File: config.mk
export PLATFORM = asap7
export DESIGN_NAME = rx_frame_deframer
export DESIGN_NICKNAME = d
export VERILOG_FILES = /design/src/rtl/rx_frame_deframer_pkg.sv /design/src/rtl/rx_frame_deframer_crc_a.sv /design/src/rtl/rx_frame_deframer.sv
export SDC_FILE = /design/constraint.sdc
export NUM_CORES = 1
export LEC_CHECK = 0
export BUFFER_PORTS_ARGS = -buffer_cell BUFx2_ASAP7_75t_R
export CORE_MARGIN = 1
export CORE_UTILIZATION = 55
export CORNER = BC
export DETAILED_ROUTE_END_ITERATION = 8
export MAX_ROUTING_LAYER = M5
export PLACE_DENSITY = 0.85
export SETUP_SLACK_MARGIN = 20.0
export SLEW_MARGIN = 20
export SYNTH_ARGS = -nofsm -noshare
export SYNTH_HDL_FRONTEND = slang
export SYNTH_HIERARCHICAL = 1
export SYNTH_MINIMUM_KEEP_SIZE = 0
export SYNTH_SLANG_ARGS = --single-unit
File: constraint.sdc
# times in ps, capacitances in fF
create_clock -name clk -period 325 [get_ports clk]
set_input_delay 81.25 -clock clk [delete_from_list [all_inputs] [get_ports clk]]
set_output_delay 81.25 -clock clk [all_outputs]
set_load 2 [all_outputs]
File: src/rtl/rx_frame_deframer_pkg.sv
// Shared constants, FSM state type and the CRC_A byte step used by the
// PCD->PICC frame deframer.
package rx_frame_deframer_pkg;

  localparam int          BYTE_W        = 8;
  localparam logic [15:0] CRC_A_PRESET  = 16'h6363;
  localparam logic [15:0] CRC_A_RESIDUE = 16'h0000;

  typedef enum logic [1:0] {
    ST_IDLE   = 2'd0,
    ST_DATA   = 2'd1,
    ST_PARITY = 2'd2,
    ST_ERROR  = 2'd3
  } deframer_state_e;

  // One CRC_A byte step (reflected 0x1021), written in the byte-wise form
  // used by ISO/IEC 14443-3 so it can be compared against the reference code.
  function automatic logic [15:0] crc_a_step(input logic [15:0] crc,
                                             input logic [7:0]  data);
    logic [7:0] ch;
    ch = data ^ crc[7:0];
    ch = ch ^ {ch[3:0], 4'b0000};
    crc_a_step = {8'h00, crc[15:8]}
               ^ {ch, 8'h00}
               ^ {5'b00000, ch, 3'b000}
               ^ {12'h000, ch[7:4]};
  endfunction

endpackage

File: src/rtl/rx_frame_deframer_crc_a.sv
// Single-cycle byte-wide CRC_A register: init reloads the preset, en folds
// one byte in.
module crc_a
  import rx_frame_deframer_pkg::*;
(
  input  logic        clk,
  input  logic        rst_n,
  input  logic        init,
  input  logic        en,
  input  logic [7:0]  data,
  output logic [15:0] crc
);

  always_ff @(posedge clk or negedge rst_n) begin
    if (!rst_n) begin
      crc <= CRC_A_PRESET;
    end else if (init) begin
      crc <= CRC_A_PRESET;
    end else if (en) begin
      crc <= crc_a_step(crc, data);
    end
  end

endmodule

File: src/rtl/rx_frame_deframer.sv
// Deframes decoded PCD->PICC bits into bytes: LSb-first assembly, odd parity
// strip/check, running CRC_A and frame status at end of comms.
module rx_frame_deframer
  import rx_frame_deframer_pkg::*;
(
  input  logic       clk,
  input  logic       rst_n,
  input  logic       in_soc,
  input  logic       in_eoc,
  input  logic       in_error,
  input  logic       in_bit,
  input  logic       in_bit_valid,
  output logic       out_soc,
  output logic [7:0] out_data,
  output logic [2:0] out_bits,
  output logic       out_valid,
  output logic       out_eoc,
  output logic       out_error,
  output logic       crc_ok
);

  // Handshake: every in_* pulse is a single-cycle strobe with no back-pressure;
  // every out_* pulse is a single-cycle strobe one clock after its cause, and
  // out_data/out_bits stay stable between out_valid strobes.

  deframer_state_e state, state_nxt;

  logic [7:0]  shift, shift_nxt;
  logic [3:0]  bit_cnt, bit_cnt_nxt;
  logic [15:0] crc;
  logic        crc_init, crc_en;
  logic        parity_ok;

  logic       soc_nxt, valid_nxt, eoc_nxt, error_nxt, crc_ok_nxt;
  logic [7:0] data_nxt;
  logic [2:0] bits_nxt;

  assign parity_ok = (^shift) ^ in_bit;

  crc_a u_crc_a (
    .clk   (clk),
    .rst_n (rst_n),
    .init  (crc_init),
    .en    (crc_en),
    .data  (shift),
    .crc   (crc)
  );

  // State register
  always_ff @(posedge clk or negedge rst_n) begin
    if (!rst_n) begin
      state <= ST_IDLE;
    end else begin
      state <= state_nxt;
    end
  end

  // Next-state logic; in_soc restarts the frame from any state
  always_comb begin
    state_nxt = state;
    if (in_soc) begin
      state_nxt = ST_DATA;
    end else begin
      case (state)
        ST_DATA: begin
          if (in_error) begin
            state_nxt = ST_ERROR;
          end else if (in_eoc) begin
            state_nxt = ST_IDLE;
          end else if (in_bit_valid && (bit_cnt == 4'd7)) begin
            state_nxt = ST_PARITY;
          end
        end
        ST_PARITY: begin
          if (in_error) begin
            state_nxt = ST_ERROR;
          end else if (in_eoc) begin
            state_nxt = ST_IDLE;
          end else if (in_bit_valid) begin
            state_nxt = parity_ok ? ST_DATA : ST_ERROR;
          end
        end
        default: state_nxt = state;
      endcase
    end
  end

  // Output and datapath next values
  always_comb begin
    soc_nxt     = 1'b0;
    valid_nxt   = 1'b0;
    eoc_nxt     = 1'b0;
    error_nxt   = 1'b0;
    crc_ok_nxt  = 1'b0;
    data_nxt    = out_data;
    bits_nxt    = out_bits;
    shift_nxt   = shift;
    bit_cnt_nxt = bit_cnt;
    crc_init    = 1'b0;
    crc_en      = 1'b0;
    if (in_soc) begin
      soc_nxt     = 1'b1;
      shift_nxt   = 8'h00;
      bit_cnt_nxt = 4'd0;
      crc_init    = 1'b1;
    end else begin
      case (state)
        ST_DATA: begin
          if (in_error) begin
            error_nxt = 1'b1;
          end else if (in_eoc) begin
            eoc_nxt = 1'b1;
            if (bit_cnt != 4'd0) begin
              // Short trailing byte: no parity, not part of the CRC
              valid_nxt = 1'b1;
              data_nxt  = shift;
              bits_nxt  = bit_cnt[2:0];
            end else begin
              crc_ok_nxt = (crc == CRC_A_RESIDUE);
            end
          end else if (in_bit_valid) begin
            shift_nxt[bit_cnt[2:0]] = in_bit;
            bit_cnt_nxt             = bit_cnt + 4'd1;
          end
        end
        ST_PARITY: begin
          if (in_error || in_eoc) begin
            error_nxt = 1'b1;
          end else if (in_bit_valid) begin
            if (parity_ok) begin
              valid_nxt   = 1'b1;
              data_nxt    = shift;
              bits_nxt    = 3'd0;
              crc_en      = 1'b1;
              shift_nxt   = 8'h00;
              bit_cnt_nxt = 4'd0;
            end else begin
              error_nxt = 1'b1;
            end
          end
        end
        default: ;
      endcase
    end
  end

  always_ff @(posedge clk or negedge rst_n) begin
    if (!rst_n) begin
      shift     <= 8'h00;
      bit_cnt   <= 4'd0;
      out_soc   <= 1'b0;
      out_data  <= 8'h00;
      out_bits  <= 3'd0;
      out_valid <= 1'b0;
      out_eoc   <= 1'b0;
      out_error <= 1'b0;
      crc_ok    <= 1'b0;
    end else begin
      shift     <= shift_nxt;
      bit_cnt   <= bit_cnt_nxt;
      out_soc   <= soc_nxt;
      out_data  <= data_nxt;
      out_bits  <= bits_nxt;
      out_valid <= valid_nxt;
      out_eoc   <= eoc_nxt;
      out_error <= error_nxt;
      crc_ok    <= crc_ok_nxt;
    end
  end

endmodule

; Yosys cells after proc, flatten, opt, wreduce, memory -nomap -nowiden
; Cells that the tools add are included.
[classes]
n_addsub = 1
n_lt_le_gt_ge = 2
eq_ne = 17
n_mux = 70
bitwise_logic = 7
reduce_logical = 12
[ops]
columns = cell, n
row1 = 8-bit two-way mux, 13
row2 = 16-bit two-way mux, 2
row3 = 8-bit one-hot mux with 2 select lines, 2
row4 = 4-bit two-way mux, 7
row5 = 1-bit two-way mux, 25
row6 = 3-bit two-way mux, 6
row7 = 3-bit != test (second input constant), 6
row8 = 16-bit zero test, 1
row9 = 2-bit two-way mux, 8
row10 = 16-bit by 11-bit bitwise XOR with 16-bit output, 1
row11 = 16-bit by 4-bit bitwise XOR with 16-bit output, 1
row12 = 8-bit by 16-bit bitwise XOR with 16-bit output, 1
row13 = 8-bit bitwise XOR, 2
row14 = 2-bit != test (second input constant), 6
row15 = 5-bit != test (second input constant), 2
row16 = 8-bit bitwise mux, 1
row17 = 4-bit one-hot mux with 2 select lines, 1
row18 = 8-bit AND reduction, 1
row19 = 8-bit parity, 1
row20 = 7-bit AND reduction, 1
row21 = 3-bit one-hot mux with 2 select lines, 1
row22 = 4-bit by 1-bit adder with 4-bit output (second input constant), 1
row23 = 4-bit by 3-bit equality test with 1-bit output (second input constant), 1
row24 = 3-bit by 4-bit < comparator with 1-bit output (second input constant), 1
row25 = 14 further kinds, 17
[word_totals]
register_bits = 46
in_bits = 7
output_inout_bits = 16
word_cells = 120

; Logic depth before layout (Yosys ltp)
; Gate-level depths: netlist (run 1).
[depth]
ltp_word = 10
ltp_mapped = 11
mapped_depth_nobuf = 9

; Modules after synthesis
; Netlist (run 1), hierarchy kept.
[by_module_without_submodules]
columns = mod, instances, cells_per_inst, area_each_um2, seq_area_each_um2
row1 = rx_frame_deframer, 1, 214, 28.227, 11.372
row2 = crc_a, 1, 100, 14.813, 6.065

; Least setup slack after synthesis (run 1)
; No wires, ideal clock.
[synth_timing]
path_kind = input port to flip-flop
startpoint = input in_bit
endpoint = register u_crc_a.crc[0]
setup_time_ps = 14.7
t_arrival_ps = 275.5
required_time_ps = 310.3
path_slack_ps = 34.8
path_stages = 10
n_path_buf = 3
cell_sequence = XNOR2x2 > XNOR2x1 > XNOR2x1 > XNOR2x1 > BUFx6f > NOR2x1 > BUFx3 > BUFx2 > NAND2x1 > OA21x2
[synth_via]
elab_chain_len = 7
[synth_rtl]
columns = element, line
row1 = from (decl), rx_frame_deframer.sv:11  ; input logic in_bit,
row2 = 1-bit bitwise XOR, rx_frame_deframer.sv:38  ; assign parity_ok = (^shift) ^ in_bit;
row3 = 1-bit two-way mux, rx_frame_deframer.sv:130  ; if (parity_ok) begin
row4 = 1-bit two-way mux, rx_frame_deframer.sv:129  ; end else if (in_bit_valid) begin
row5 = 1-bit two-way mux, rx_frame_deframer.sv:127  ; if (in_error || in_eoc) begin
row6 = 1-bit two-way mux, rx_frame_deframer.sv:107  ; case (state)
row7 = 1-bit two-way mux, rx_frame_deframer.sv:101  ; if (in_soc) begin
row8 = via crc_en, rx_frame_deframer.sv:31  ; logic crc_init, crc_en;
row9 = 2-bit nonzero test (no source line), n/a
row10 = to (signal assigned), rx_frame_deframer_crc_a.sv:20  ; crc <= crc_a_step(crc, data);
row11 = to (decl), rx_frame_deframer_crc_a.sv:11  ; output logic [15:0] crc
; The timed path passes the listed nets, and every way through them passes these cells.
; A chain may end at the register's enable or synchronous reset.

; Worst setup path in the final report (run 1)
[layout_timing]
startpoint = register shift[2]
endpoint = register u_crc_a.crc[5]
[layout_via]
elab_chain_len = 8
word_cells_on_any_way = 14
classes_between = 7 x mux / 5 x bitwise / 2 x reduce/logical
[layout_rtl]
columns = element, line
row1 = from (decl), rx_frame_deframer.sv:28  ; logic [7:0] shift, shift_nxt;
row2 = from (signal assigned), rx_frame_deframer.sv:159  ; shift <= shift_nxt;
row3 = 8-bit parity, rx_frame_deframer.sv:38
row4 = 1-bit bitwise XOR, rx_frame_deframer.sv:38
row5 = 1-bit two-way mux, rx_frame_deframer.sv:130
row6 = 1-bit two-way mux, rx_frame_deframer.sv:129
row7 = 1-bit two-way mux, rx_frame_deframer.sv:127
row8 = 1-bit two-way mux, rx_frame_deframer.sv:107
row9 = 1-bit two-way mux, rx_frame_deframer.sv:101
row10 = via crc_en, rx_frame_deframer.sv:31
row11 = 2-bit nonzero test (no source line), n/a
; The timed path passes the listed nets, and every way through them passes these cells. The select of a mux whose other input is x is not followed.

==> insert_results.sql, run 1 <==
INSERT INTO impl_metrics (metric_group, metric, value, unit) VALUES
('sta', 'actual_slew_at_the_worst_max_slew_pin', '120', 'ps'),
('cells_and_area', 'syn_to_final_growth', '11.7', '%'),
('yosys', 'synth_comb_area_leader', 'compound AO/OA/AOI/OAI gates', ''),
('yosys', 'synth_simple_gate_area_share', '17.4', '%'),
('detailed_routing', 'detailedRoute.firstPassIterationCount', '4', ''),
('setup_path', 'critical-path-max-stage-delay', '59', 'ps'),
('clocking', 'clock-root-buffer', 'BUFx2_ASAP7_75t_R', ''),
('sta', 'hold_viol', '0', ''),
('sta', 'fin_skew', '5.66', 'ps'),
('clocking', 'cts_tree', 'done', ''),
('sta', 'min_period', '261', 'ps'),
('cells_and_area', 'fin_area', '48.1', 'sq um'),
('cells_and_area', 'layout-drive-gt1-share', '28.1', '%'),
('clocking', 'postCtsSetupRepairBufs', '0', ''),
('detailed_routing', 'vias_per_cell', '6.58', ''),
('clocking', 'clk_pin_slew', '36', 'ps'),
('sta', 'finalCritPeriodShare', '80.4', '%'),
('setup_path', 'cp_data_arrival_time', '289', 'ps'),
('grt', 'grt.total_usage', '10.4', '%'),
('detailed_routing', 'drt_wl_total', '762', 'microns'),
('clocking', 'clock_path_buffers', '2', ''),
('grt', 'grt_start_max_net_pins', '35', ''),
('power', 'power-per-cell-area', '9820', 'nW/um^2'),
('yosys', 'ys_seq_area_share', '40.5', '%'),
('clocking', 'post_cts_resize_count', '0', ''),
('setup_path', 'cp_slowest_cell', 'DFFASRHQNx1_ASAP7_75t_R', ''),
('grt', 'vias_in_the_first_global_route', '2591', ''),
('die', 'overall_die_area', '118', 'sq um'),
('setup_path', 'required_time_worst_endpoint', '353', 'ps'),
('die', 'fp-row-count', '32', ''),
('setup_path', 'crit_path_max_fanout', '13', ''),
('yosys', 'syn_area_cell', '0.137', 'sq um'),
('detailed_routing', 'via_count', '2900', ''),
('detailed_routing', 'final_routed_drc_violation_total', '0', ''),
('die', 'io_pins', '23', ''),
('cells_and_area', 'fill_cells', '415', ''),
('sta', 'maxSlewHeadroom', '62.5', '%'),
('die', 'initial_utilization', '56.6', '%'),
('place', 'dpl_cell_area', '47.5', 'sq um'),
('die', 'die_width', '10.8', 'microns'),
('detailed_routing', 'final_antenna_net_count', '0', ''),
('yosys', 'synth_flop_cell', 'DFFASRHQNx1_ASAP7_75t_R', ''),
('grt', 'grt-ovfl-total', '0', ''),
('yosys', 'synth_area', '43.0', 'sq um'),
('place', 'place_hpwl', '583', 'microns'),
('worst_hold_path', 'worstHoldPathType', 'reg -> reg', ''),
('sta', 'grt_setup_unrepaired', 'false', ''),
('cells_and_area', 'regArea', '17.4', 'sq um'),
('outcome', 'run_status', 'finished, final reports clean', ''),
('setup_path', 'end_kind', 'flip-flop', ''),
('yosys', 'synthTopCellsByArea', 'DFFASRHQNx1_ASAP7_75t_R (41%), XNOR2x1_ASAP7_75t_R (7.3%), OA211x2_ASAP7_75t_R (6.5%), INVx1_ASAP7_75t_R (5.5%), AO21x1_ASAP7_75t_R (5.1%)', ''),
('yosys', 'synthAdderAreaFrac', '0', '%'),
('power', 'vdd.ir_drop.worst', '0.00322', 'V'),
('yosys', 'postSynthRegisterBits', '46', ''),
('yosys', 'synth_cell_type_count', '29', ''),
('run', 'cap_viol_max_count', '0', ''),
('yosys', 'yosys.area_share.xor_xnor', '12.9', '%'),
('cells_and_area', 'area_of_the_multi_input_gates', '21.6', 'sq um'),
('setup_path', 'crit_path_cell_chain', 'XNOR2x2 > XNOR2x1 > XNOR2x1 > XNOR2x1 > NOR2x1 > INVx1 > AND2x2 > AO21x1 > NAND2x1', ''),
('detailed_routing', 'dr.first_iter.drc_count', '168', ''),
('place', 'numPortBuffers', '22', ''),
('yosys', 'netlist.area_leader.share', '40.5', '%'),
('clocking', 'post_cts_hold_buffer_count', '0', ''),
('clocking', 'clock_latency', '44', 'ps'),
('yosys', 'yosys_warnings', '33', ''),
('clocking', 'cts_sinks', '46', ''),
('setup_path', 'critical_path_type', 'reg -> reg', ''),
('cells_and_area', 'antenna_cell_count', '0', ''),
('cells_and_area', 'design.final.nets', '383', ''),
('yosys', 'synth_top_area_cell', 'DFFASRHQNx1_ASAP7_75t_R', ''),
('clocking', 'cts_inserted_buffers', '5', '');
area by class of cell:
type,count,share of cell area [%]
inverters,57,5.28
multi-input cells,193,44.9
flip-flops and latches,46,36.3
well taps,64,3.88
repair buffers,27,4.25
clock buffers,5,0.758
clock inverters,3,0.515
tie cells,46,4.18
final timing paths:
check / from / to / slack, ps / cells past startpoint
worst max-delay path: shift[2] / u_crc_a/crc[5] / 64 / 9
worst min-delay path: shift[6] / out_data[6] / 41 / 1
worst max register to register: shift[2] / u_crc_a/crc[5] / 64 / 9
worst min register to register: shift[6] / out_data[6] / 41 / 1
max in group asynchronous: rst_n / out_soc / 205 / 2
min in group asynchronous: rst_n / state[0] / 53 / 1
report_power, final:
| group | switching (uW) | internal (uW) | leakage (uW) | total [uW] |
|---|---|---|---|---|
| clock | 76.0 | 27.3 | 0.000397 | 103 |
| combinational | 79.9 | 78.3 | 0.0194 | 158 |
| sequential | 21.6 | 189 | 0.00509 | 211 |
cell usage after synthesis (3+ instances only):
library cell and count:
AND2x2_ASAP7_75t_R 11, AND3x1_ASAP7_75t_R 10, AO21x1_ASAP7_75t_R 25, AOI21x1_ASAP7_75t_R 12, BUFx2_ASAP7_75t_R 8, BUFx3_ASAP7_75t_R 6
DFFASRHQNx1_ASAP7_75t_R 46, INVx1_ASAP7_75t_R 54, INVx2_ASAP7_75t_R 3, NAND2x1_ASAP7_75t_R 12, NOR2x1_ASAP7_75t_R 15, OA211x2_ASAP7_75t_R 24
OA21x2_ASAP7_75t_R 7, OA22x2_ASAP7_75t_R 4, OAI21x1_ASAP7_75t_R 3, OR2x2_ASAP7_75t_R 4, OR3x1_ASAP7_75t_R 17, OR4x1_ASAP7_75t_R 6
OR5x1_ASAP7_75t_R 4, XNOR2x1_ASAP7_75t_R 18, XNOR2x2_ASAP7_75t_R 13
metal layers:
layer	routed length, microns	up-vias	global-route usage, %
M1	-	1084	-
M2	275	1586	19.6
M3	382	216	15.9
M4	87	14	1.77
M5	17	0	2.01
M6	0	0	-
M7	0	-	-
logic make-up after synthesis:
group | Yosys count
buffers and inverters | 73
AOI/OAI and AO/OA | 79
and+or+nand+nor | 81
other | 2
xor gates and xnor gates | 33
DFF | 46
per-stage QoR:
step                utilization [%]  worst slack (ps)  hold slack (ps)  instances  power, uW
floorplan                         -              34.8             41.8        358        338
global placement               62.4              36.9             43.1        433        373
detailed placement             62.4              33.5             43.1        433        375
CTS                            63.2              64.4             41.5        441        475
global route                   63.2              55.0             41.9        441        489
finish                         63.2              63.6             40.6        441        472
cells in the final DEF, fill, tap and decap left out, types with 5 or more instances in the layout:
cell                     netlist  layout
OR3x1_ASAP7_75t_R             17      17
OA21x2_ASAP7_75t_R             7       7
TIEHIx1_ASAP7_75t_R            2      46
INVx1_ASAP7_75t_R             54      54
BUFx2_ASAP7_75t_R              8      27
AND3x1_ASAP7_75t_R            10      10
XNOR2x2_ASAP7_75t_R           13      13
DFFASRHQNx1_ASAP7_75t_R       46      46
NOR2x1_ASAP7_75t_R            15      15
AO21x1_ASAP7_75t_R            25      25
NAND2x1_ASAP7_75t_R           12      12
AOI21x1_ASAP7_75t_R           12      12
OA211x2_ASAP7_75t_R           24      24
AND2x2_ASAP7_75t_R            11      11
OR4x1_ASAP7_75t_R              6       6
XNOR2x1_ASAP7_75t_R           18      18
BUFx3_ASAP7_75t_R              6       5
state kept, by name, summed over array words and instances (netlist names):
register and flops:
out_error 1, out_data 8, out_eoc 1, u_crc_a/crc 16
out_bits 3, out_valid 1, crc_ok 1, state 2
out_soc 1, bit_cnt 4, shift 8
critical path, delay by kind of cell (launching register included):
family / cells / cell delay [ps]
buffers and inverters: 1 / 30
and+or+nand+nor: 3 / 46
DFF: 1 / 59
AOI/OAI and AO/OA: 1 / 17
xor gates and xnor gates: 4 / 91
No activity file was read; power rests on OpenSTA's default activity.
==> run 2, diff against run 1 <==
Settings changed: ABC_AREA set to 1, PLACE_DENSITY 0.85 to 0.84.
Clock period 325 ps to 260 ps, I/O delays scaled along.
==> run 2 against run 1 <==
Net effect: critical endpoint is now shift[4]; clock-buffer cell count grew 1; global-route usage shrank 0.088 points; design area increased by 13%; largest power group unchanged; worst setup slack got worse by 38 ps; critical path type unchanged.
==> insert_results.sql, run 2 <==
INSERT INTO impl_metrics (metric_group, metric, value, unit) VALUES
('sta', 'min_period', '234', 'ps'),
('yosys', 'synthTopCellsByArea', 'DFFASRHQNx1_ASAP7_75t_R (38%), OAI21x1_ASAP7_75t_R (8.6%), XOR2x2_ASAP7_75t_R (7.7%), NAND2x1_ASAP7_75t_R (6.7%), INVx1_ASAP7_75t_R (6.3%)', ''),
('die', 'fp-row-count', '33', ''),
('detailed_routing', 'vias_per_cell', '6.12', ''),
('setup_path', 'crit_path_max_fanout', '8', ''),
('setup_path', 'crit_buf_inv', '3', ''),
('yosys', 'synth-async-reset-ratio', '100', '%'),
('place', 'place.detailed.instances', '478', ''),
('sta', 'hold_viol', '0', ''),
('detailed_routing', 'via_count', '3061', ''),
('sta', 'actual_slew_at_the_worst_max_slew_pin', '115', 'ps'),
('yosys', 'synth_area', '45.9', 'sq um'),
('sta', 'setup_viol_count_final', '0', ''),
('detailed_routing', 'avgRoutedWirePerCell', '1.56', 'microns'),
('cells_and_area', 'layout.cells.non_filler', '500', ''),
('setup_path', 'critical-path-max-stage-delay', '55', 'ps'),
('yosys', 'most_repeated_cell_in_the_gate_level_netlist_after_synthesis', 'INVx1_ASAP7_75t_R', ''),
('grt', 'first_pass_grt_wire_length', '1280', 'microns'),
('detailed_routing', 'detailedRoute.firstPassIterationCount', '3', ''),
('clocking', 'cts_inserted_buffers', '5', ''),
('cells_and_area', 'design.final.nets', '440', ''),
('place', 'dpl_cell_area', '51.9', 'sq um'),
('die', 'io_pins', '23', ''),
('sta', 'maxSlewHeadroom', '64.1', '%'),
('place', 'detailedPlace.worstSlack', '2.10', 'ps'),
('clocking', 'clock_latency', '43', 'ps'),
('clocking', 'clk_pin_slew', '34', 'ps'),
('die', 'overall_die_area', '124', 'sq um'),
('sta', 'grt_setup_unrepaired', 'true', ''),
('cells_and_area', 'layout-drive-gt1-share', '26.5', '%'),
('setup_path', 'required_time_worst_endpoint', '288', 'ps'),
('clocking', 'clock_path_buffers', '2', ''),
('run', 'cap_viol_max_count', '0', ''),
('yosys', 'netlist.area_leader.share', '38.0', '%'),
('die', 'core_area', '80.8', 'sq um'),
('setup_path', 'cp_data_arrival_time', '262', 'ps'),
('setup_path', 'crit_start', 'shift[1]', ''),
('die', 'initial_utilization', '56.7', '%'),
('yosys', 'yosys-top-cells-count', 'INVx1_ASAP7_75t_R (66), DFFASRHQNx1_ASAP7_75t_R (46), NAND2x1_ASAP7_75t_R (35)', ''),
('setup_path', 'cell_family_contributing_the_most_delay_on_the_critical_path', 'flip-flops', ''),
('power', 'power-per-cell-area', '12700', 'nW/um^2'),
('power', 'vdd.ir_drop.worst', '0.00400', 'V'),
('setup_path', 'crit_path_cell_chain', 'XOR2x1 > NOR2x1 > BUFx3 > BUFx3 > OAI21x1 > NAND3x1 > NAND2x1 > AOI21x1 > BUFx4f > NAND3x1 > OAI21x1', ''),
('cells_and_area', 'fin_area', '54.2', 'sq um'),
('cells_and_area', 'registers.top_by_ff_count', 'u_crc_a/crc', ''),
('cells_and_area', 'most_common_cell_after_layout_fill_and_taps_aside', 'INVx1_ASAP7_75t_R', ''),
('grt', 'grtUsagem4', '1.83', '%'),
('cells_and_area', 'top_regs', 'u_crc_a/crc: 16 flops, out_data: 8 flops, shift: 8 flops', ''),
('sta', 'final_max_slew_viol_count', '0', ''),
('setup_path', 'cp_slowest_cell', 'DFFASRHQNx1_ASAP7_75t_R', ''),
('outcome', 'run_status', 'finished, final reports clean', ''),
('sta', 'max_freq', '4270', 'MHz'),
('cells_and_area', 'largest_register_ff_count', '16', ''),
('setup_path', 'end_kind', 'flip-flop', ''),
('yosys', 'postSynthRegisterBits', '46', ''),
('cells_and_area', 'layout.cells.most_common_list', 'INVx1_ASAP7_75t_R (63), DFFASRHQNx1_ASAP7_75t_R (46), TIEHIx1_ASAP7_75t_R (46), NAND2x1_ASAP7_75t_R (35), OAI21x1_ASAP7_75t_R (34)', ''),
('setup_path', 'critical_path_type', 'reg -> reg', ''),
('grt', 'grt.m2_usage', '18.5', '%'),
('yosys', 'synth_flop_cell', 'DFFASRHQNx1_ASAP7_75t_R', ''),
('clocking', 'post_cts_hold_buffer_count', '0', ''),
('grt', 'grt-ovfl-total', '0', ''),
('place', 'place_hpwl', '597', 'microns'),
('worst_hold_path', 'worstHoldStart', 'in_eoc', ''),
('sta', 'setup_total_negative_slack', '0', 'ps'),
('yosys', 'synth_cell_type_count', '28', ''),
('die', 'die_width', '11.1', 'microns'),
('power', 'leakage', '0.0296', 'uW'),
('worst_hold_path', 'worstHoldPathType', 'in -> reg', ''),
('place', 'place.gp.congestion', '0.595', ''),
('setup_path', 'start_kind', 'flip-flop', ''),
('sta', 'timing.final.ws_setup', '26.0', 'ps'),
('yosys', 'postSynthCellCount', '341', ''),
('clocking', 'cts_sinks', '46', ''),
('grt', 'grtUsagem3', '16.6', '%'),
('sta', 'finalCritPeriodShare', '90.0', '%'),
('place', 'numPortBuffers', '22', ''),
('setup_path', 'worstReg2RegStart', 'shift[1]', ''),
('clocking', 'cts_tree', 'done', ''),
('yosys', 'synth_top_area_cell', 'DFFASRHQNx1_ASAP7_75t_R', ''),
('power', 'p_total', '686', 'uW'),
('grt', 'grt_start_max_net_pins', '34', ''),
('grt', 'vias_in_the_first_global_route', '2756', ''),
('detailed_routing', 'final_routed_drc_violation_total', '0', ''),
('cells_and_area', 'fill_cells', '418', ''),
('yosys', 'syn_area_cell', '0.135', 'sq um'),
('yosys', 'ys_seq_area_share', '38.0', '%'),
('sta', 'fin_skew', '5.37', 'ps'),
('detailed_routing', 'dr.first_iter.drc_count', '55', ''),
('die', 'chipHeight', '11.1', 'microns'),
('yosys', 'yosys_warnings', '33', ''),
('detailed_routing', 'drt_wl_total', '782', 'microns'),
('clocking', 'clock-root-buffer', 'BUFx2_ASAP7_75t_R', ''),
('clocking', 'cts_max_level', '2', ''),
('grt', 'grt.total_usage', '10.4', '%'),
('cells_and_area', 'syn_to_final_growth', '18.1', '%'),
('cells_and_area', 'area_of_the_multi_input_gates', '24.3', 'sq um'),
('cells_and_area', 'regArea', '17.4', 'sq um'),
('cells_and_area', 'antenna_cell_count', '0', ''),
('detailed_routing', 'final_antenna_net_count', '0', ''),
('grt', 'grt-busiest-layer', 'M2', '');
[run 2: changes by cell type after synthesis, moves of 11 or more]
cell / previous run / this run
INVx1_ASAP7_75t_R: 54 / 66
AO21x1_ASAP7_75t_R: 25 / 7
NOR2x1_ASAP7_75t_R: 15 / 30
OA211x2_ASAP7_75t_R: 24 / 1
NAND3x1_ASAP7_75t_R: 0 / 11
XNOR2x1_ASAP7_75t_R: 18 / 1
OR3x1_ASAP7_75t_R: 17 / 0
XOR2x2_ASAP7_75t_R: 2 / 22
OAI21x1_ASAP7_75t_R: 3 / 34
NAND2x1_ASAP7_75t_R: 12 / 35
[run 2: cell families (layout without fill, tap and decap cells)]
| family | Yosys count | count (layout) | synth area share (%) |
|---|---|---|---|
| compound gates | 75 | 75 | 19.0 |
| xor+xnor | 30 | 30 | 10.6 |
| buf+inv | 79 | 128 | 8.90 |
| flops | 46 | 46 | 38.0 |
| other cells | 2 | 46 | 0.191 |
| simple gates | 109 | 109 | 23.3 |
[run 2: metrics by stage]
step           utilization [%]  hold slack, ps
4_1_cts                   66.5            34.0
3_5_place_dp              64.2            38.1
2_1_floorplan                -            36.9
6_report                  67.0            35.4
3_3_place_gp              64.2            38.1
5_1_grt                   67.0            31.1
[run 2: worst reg2reg max path, stage by stage, from the launching register on]
cell                     delay (ps)
DFFASRHQNx1_ASAP7_75t_R          55
XOR2x1_ASAP7_75t_R               29
NOR2x1_ASAP7_75t_R               16
BUFx3_ASAP7_75t_R                16
BUFx3_ASAP7_75t_R                12
OAI21x1_ASAP7_75t_R               8
NAND3x1_ASAP7_75t_R              15
NAND2x1_ASAP7_75t_R              13
AOI21x1_ASAP7_75t_R              16
BUFx4f_ASAP7_75t_R               23
NAND3x1_ASAP7_75t_R              13
OAI21x1_ASAP7_75t_R               7
[run 2: routing by layer]
metal,vias to the layer above,wire length (microns)
M7,-,0
M1,1196,-
M2,1687,293
M4,20,68
M6,0,0
M3,158,404
M5,0,15
[run 2: worst paths after layout]
check,end,slack (ps),cells after the start
worst max register to register,shift[4],26,11
worst min-delay path,out_eoc,35,2
worst min register to register,out_bits[0],38,1
min in group asynchronous,u_crc_a/crc[12],36,1
worst max-delay path,shift[4],26,11
max in group asynchronous,shift[5],151,2
[run 2: area by class of cell]
cell class	instances	share of cell area, %
Clock buffer	6	1.10
Clock inverter	2	0.323
Inverter	67	5.57
Multi-Input combinational cell	214	44.9
Sequential cell	46	32.2
Tap cell	66	3.55
Tie cell	46	3.71
Timing Repair Buffer	53	8.67
[run 2: report_power, final]
group	internal (uW)	switching [uW]	total, uW	leakage (uW)
combinational	108	145	253	0.0240
clock	58.4	93.5	152	0.000576
sequential	249	32.1	281	0.00503
total	416	270	686	0.0296
[run 2: what timing repair did]
item                       4_1_cts  5_1_grt
pin swaps                        8        7
gates resized for setup          8        4
gates cloned                     1        0
setup buffers                    9        4
setup endpoints to repair       16       14
==> run 3, diff against run 2 <==
Settings changed: CELL_PAD_IN_SITES_DETAIL_PLACEMENT set to 0, CELL_PAD_IN_SITES_GLOBAL_PLACEMENT set to 1, CORE_UTILIZATION 55 to 49, CTS_CLUSTER_SIZE set to 14, PLACE_DENSITY 0.84 to 0.91.
==> run 3 against run 2 <==
Net effect: clock-buffer cell count grew 2; register-to-register slack worse by 5 ps; highest routed layer unchanged; critical path type unchanged; wire length down 1.2%.
==> insert_results.sql, run 3 (synthesis gave the netlist of run 2 again) <==
INSERT INTO impl_metrics (metric_group, metric, value, unit) VALUES
('outcome', 'run_status', 'finished, final reports clean', ''),
('cells_and_area', 'layout.cells.most_common_list', 'INVx1_ASAP7_75t_R (63), DFFASRHQNx1_ASAP7_75t_R (46), TIEHIx1_ASAP7_75t_R (46), NAND2x1_ASAP7_75t_R (35), OAI21x1_ASAP7_75t_R (34)', ''),
('die', 'overall_die_area', '136', 'sq um'),
('setup_path', 'start_kind', 'flip-flop', ''),
('power', 'power-per-cell-area', '12800', 'nW/um^2'),
('sta', 'setup_total_negative_slack', '0', 'ps'),
('setup_path', 'crit_buf_inv', '2', ''),
('cells_and_area', 'antenna_cell_count', '0', ''),
('cells_and_area', 'fin_util', '59.4', '%'),
('detailed_routing', 'avgRoutedWirePerCell', '1.55', 'microns'),
('setup_path', 'critical-path-max-stage-delay', '57', 'ps'),
('clocking', 'cts_max_level', '2', ''),
('setup_path', 'cp_slowest_cell', 'DFFASRHQNx1_ASAP7_75t_R', ''),
('cells_and_area', 'registers.top_by_ff_count', 'u_crc_a/crc', ''),
('cells_and_area', 'most_common_cell_after_layout_fill_and_taps_aside', 'INVx1_ASAP7_75t_R', ''),
('cells_and_area', 'syn_to_final_growth', '17.7', '%'),
('setup_path', 'crit_path_cell_chain', 'XOR2x1 > XOR2x2 > NOR2x1 > OAI21x1 > NAND2x2 > NAND2x2 > INVx2 > NOR2x1 > BUFx6f > AO22x1', ''),
('sta', 'min_period', '239', 'ps'),
('die', 'core_area', '90.8', 'sq um'),
('detailed_routing', 'final_routed_drc_violation_total', '0', ''),
('worst_hold_path', 'whs_endpoint', 'out_eoc', ''),
('setup_path', 'timing.reg2reg.setup_slack', '21', 'ps'),
('die', 'io_pins', '23', ''),
('detailed_routing', 'final_antenna_net_count', '0', ''),
('setup_path', 'critical_path_type', 'reg -> reg', ''),
('setup_path', 'worstReg2RegStart', 'shift[0]', ''),
('power', 'vdd.ir_drop.worst', '0.00534', 'V'),
('sta', 'actual_slew_at_the_worst_max_slew_pin', '110', 'ps'),
('power', 'p_total', '691', 'uW'),
('die', 'die_width', '11.7', 'microns'),
('clocking', 'cts_tree', 'done', ''),
('sta', 'fin_skew', '3.85', 'ps'),
('grt', 'vias_in_the_first_global_route', '2890', ''),
('detailed_routing', 'detailedRoute.firstPassIterationCount', '3', ''),
('detailed_routing', 'm2_length', '290', 'microns'),
('grt', 'grt_start_max_net_pins', '32', ''),
('grt', 'first_pass_grt_wire_length', '1330', 'microns'),
('place', 'place_hpwl', '632', 'microns'),
('die', 'initial_utilization', '50.5', '%'),
('die', 'chipHeight', '11.7', 'microns'),
('sta', 'setup_viol_count_final', '0', ''),
('grt', 'grt.total_usage', '9.79', '%'),
('setup_path', 'end_kind', 'flip-flop', ''),
('setup_path', 'cp_data_arrival_time', '267', 'ps'),
('setup_path', 'required_time_worst_endpoint', '288', 'ps'),
('detailed_routing', 'wl_m4', '46', 'microns'),
('cells_and_area', 'largest_register_ff_count', '16', ''),
('place', 'numPortBuffers', '22', ''),
('place', 'place.gp.congestion', '0.623', ''),
('setup_path', 'rr_endpoint', 'u_crc_a/crc[12]', ''),
('cells_and_area', 'layout.cells.non_filler', '500', ''),
('sta', 'grt_setup_unrepaired', 'true', ''),
('detailed_routing', 'via_count', '2913', ''),
('cells_and_area', 'layout-drive-gt1-share', '25.8', '%'),
('setup_path', 'total_number_of_cells_along_the_worst_setup_path', '10', ''),
('detailed_routing', 'dr.first_iter.drc_count', '70', ''),
('clocking', 'cts_inserted_buffers', '5', ''),
('setup_path', 'cell_family_contributing_the_most_delay_on_the_critical_path', 'XOR/XNOR gates', ''),
('setup_path', 'crit_path_max_fanout', '10', ''),
('worst_hold_path', 'worstHoldPathType', 'in -> reg', ''),
('sta', 'hold_viol', '0', ''),
('clocking', 'clock_path_buffers', '2', ''),
('detailed_routing', 'drt_wl_total', '773', 'microns'),
('setup_path', 'worstRegToRegCells', '10', ''),
('clocking', 'clk_pin_slew', '29', 'ps'),
('cells_and_area', 'top_regs', 'u_crc_a/crc: 16 flops, out_data: 8 flops, shift: 8 flops', ''),
('run', 'cap_viol_max_count', '0', ''),
('clocking', 'clock_latency', '41', 'ps'),
('sta', 'max_freq', '4190', 'MHz'),
('worst_hold_path', 'worstHoldStart', 'in_eoc', ''),
('sta', 'final_max_slew_viol_count', '0', ''),
('detailed_routing', 'vias_per_cell', '5.83', ''),
('sta', 'finalCritPeriodShare', '91.8', '%'),
('die', 'fp-row-count', '35', ''),
('detailed_routing', 'wl_m3', '419', 'microns'),
('grt', 'grt-ovfl-total', '0', ''),
('worst_hold_path', 'hold_path_depth', '2', ''),
('sta', 'maxSlewHeadroom', '65.6', '%'),
('clocking', 'cts_sinks', '46', ''),
('power', 'leakage', '0.0292', 'uW'),
('cells_and_area', 'design.final.nets', '436', ''),
('place', 'place.detailed.instances', '485', ''),
('clocking', 'clock-root-buffer', 'BUFx2_ASAP7_75t_R', '');
[run 3: through the flow]
stage,hold WS [ps],instance area [sq um],setup slack [ps]
floorplan,36.9,47.9,19.2
global placement,38.1,52.2,3.25
detailed placement,38.3,52.2,0.743
CTS,36.4,53.9,18.0
global route,34.4,54.0,12.6
finish,37.8,54.0,21.4
[run 3: layout make-up]
type / instances / area, sq um
Fill cell: 492 / 36.8
Multi-Input combinational cell: 214 / 24.3
Sequential cell: 46 / 17.4
Timing Repair Buffer: 49 / 4.32
Inverter: 67 / 3.02
Tap cell: 70 / 2.04
Tie cell: 46 / 2.01
Clock buffer: 8 / 0.846
[run 3: how the worst max path moves through the flow]
stage	start	end	slack [ps]
after floorplan	shift[5]	u_crc_a/crc[2]	19
after global placement	in_bit	u_crc_a/crc[10]	3
after detailed placement	in_bit	u_crc_a/crc[2]	0.7
after CTS	shift[0]	u_crc_a/crc[12]	18
after global routing	shift[0]	u_crc_a/crc[14]	13
final	shift[0]	u_crc_a/crc[12]	21
[run 3: report_power, final]
part	switching [uW]	internal, uW	total, uW
logic	144	108	252
registers	31.5	249	281
clock network	84.7	74.5	159
[run 3: metal layers]
| layer | vias to the layer above | global-route usage [%] | part of all wire [%] |
|---|---|---|---|
| M7 | - | - | 0 |
| M2 | 1608 | 16.8 | 38 |
| M3 | 97 | 16.4 | 54 |
| M4 | 18 | 1.51 | 6.0 |
| M1 | 1190 | - | - |
| M6 | 0 | - | 0 |
| M5 | 0 | 1.62 | 2.2 |
[run 3: repair_timing]
| item | in CTS | in global routing |
|---|---|---|
| gates cloned | 1 | 0 |
| endpoints found under the setup margin | 16 | 17 |
| setup buffers | 5 | 1 |
| hold buffers | 0 | 0 |
| gates resized for setup | 12 | 0 |
| pin swaps | 9 | 8 |
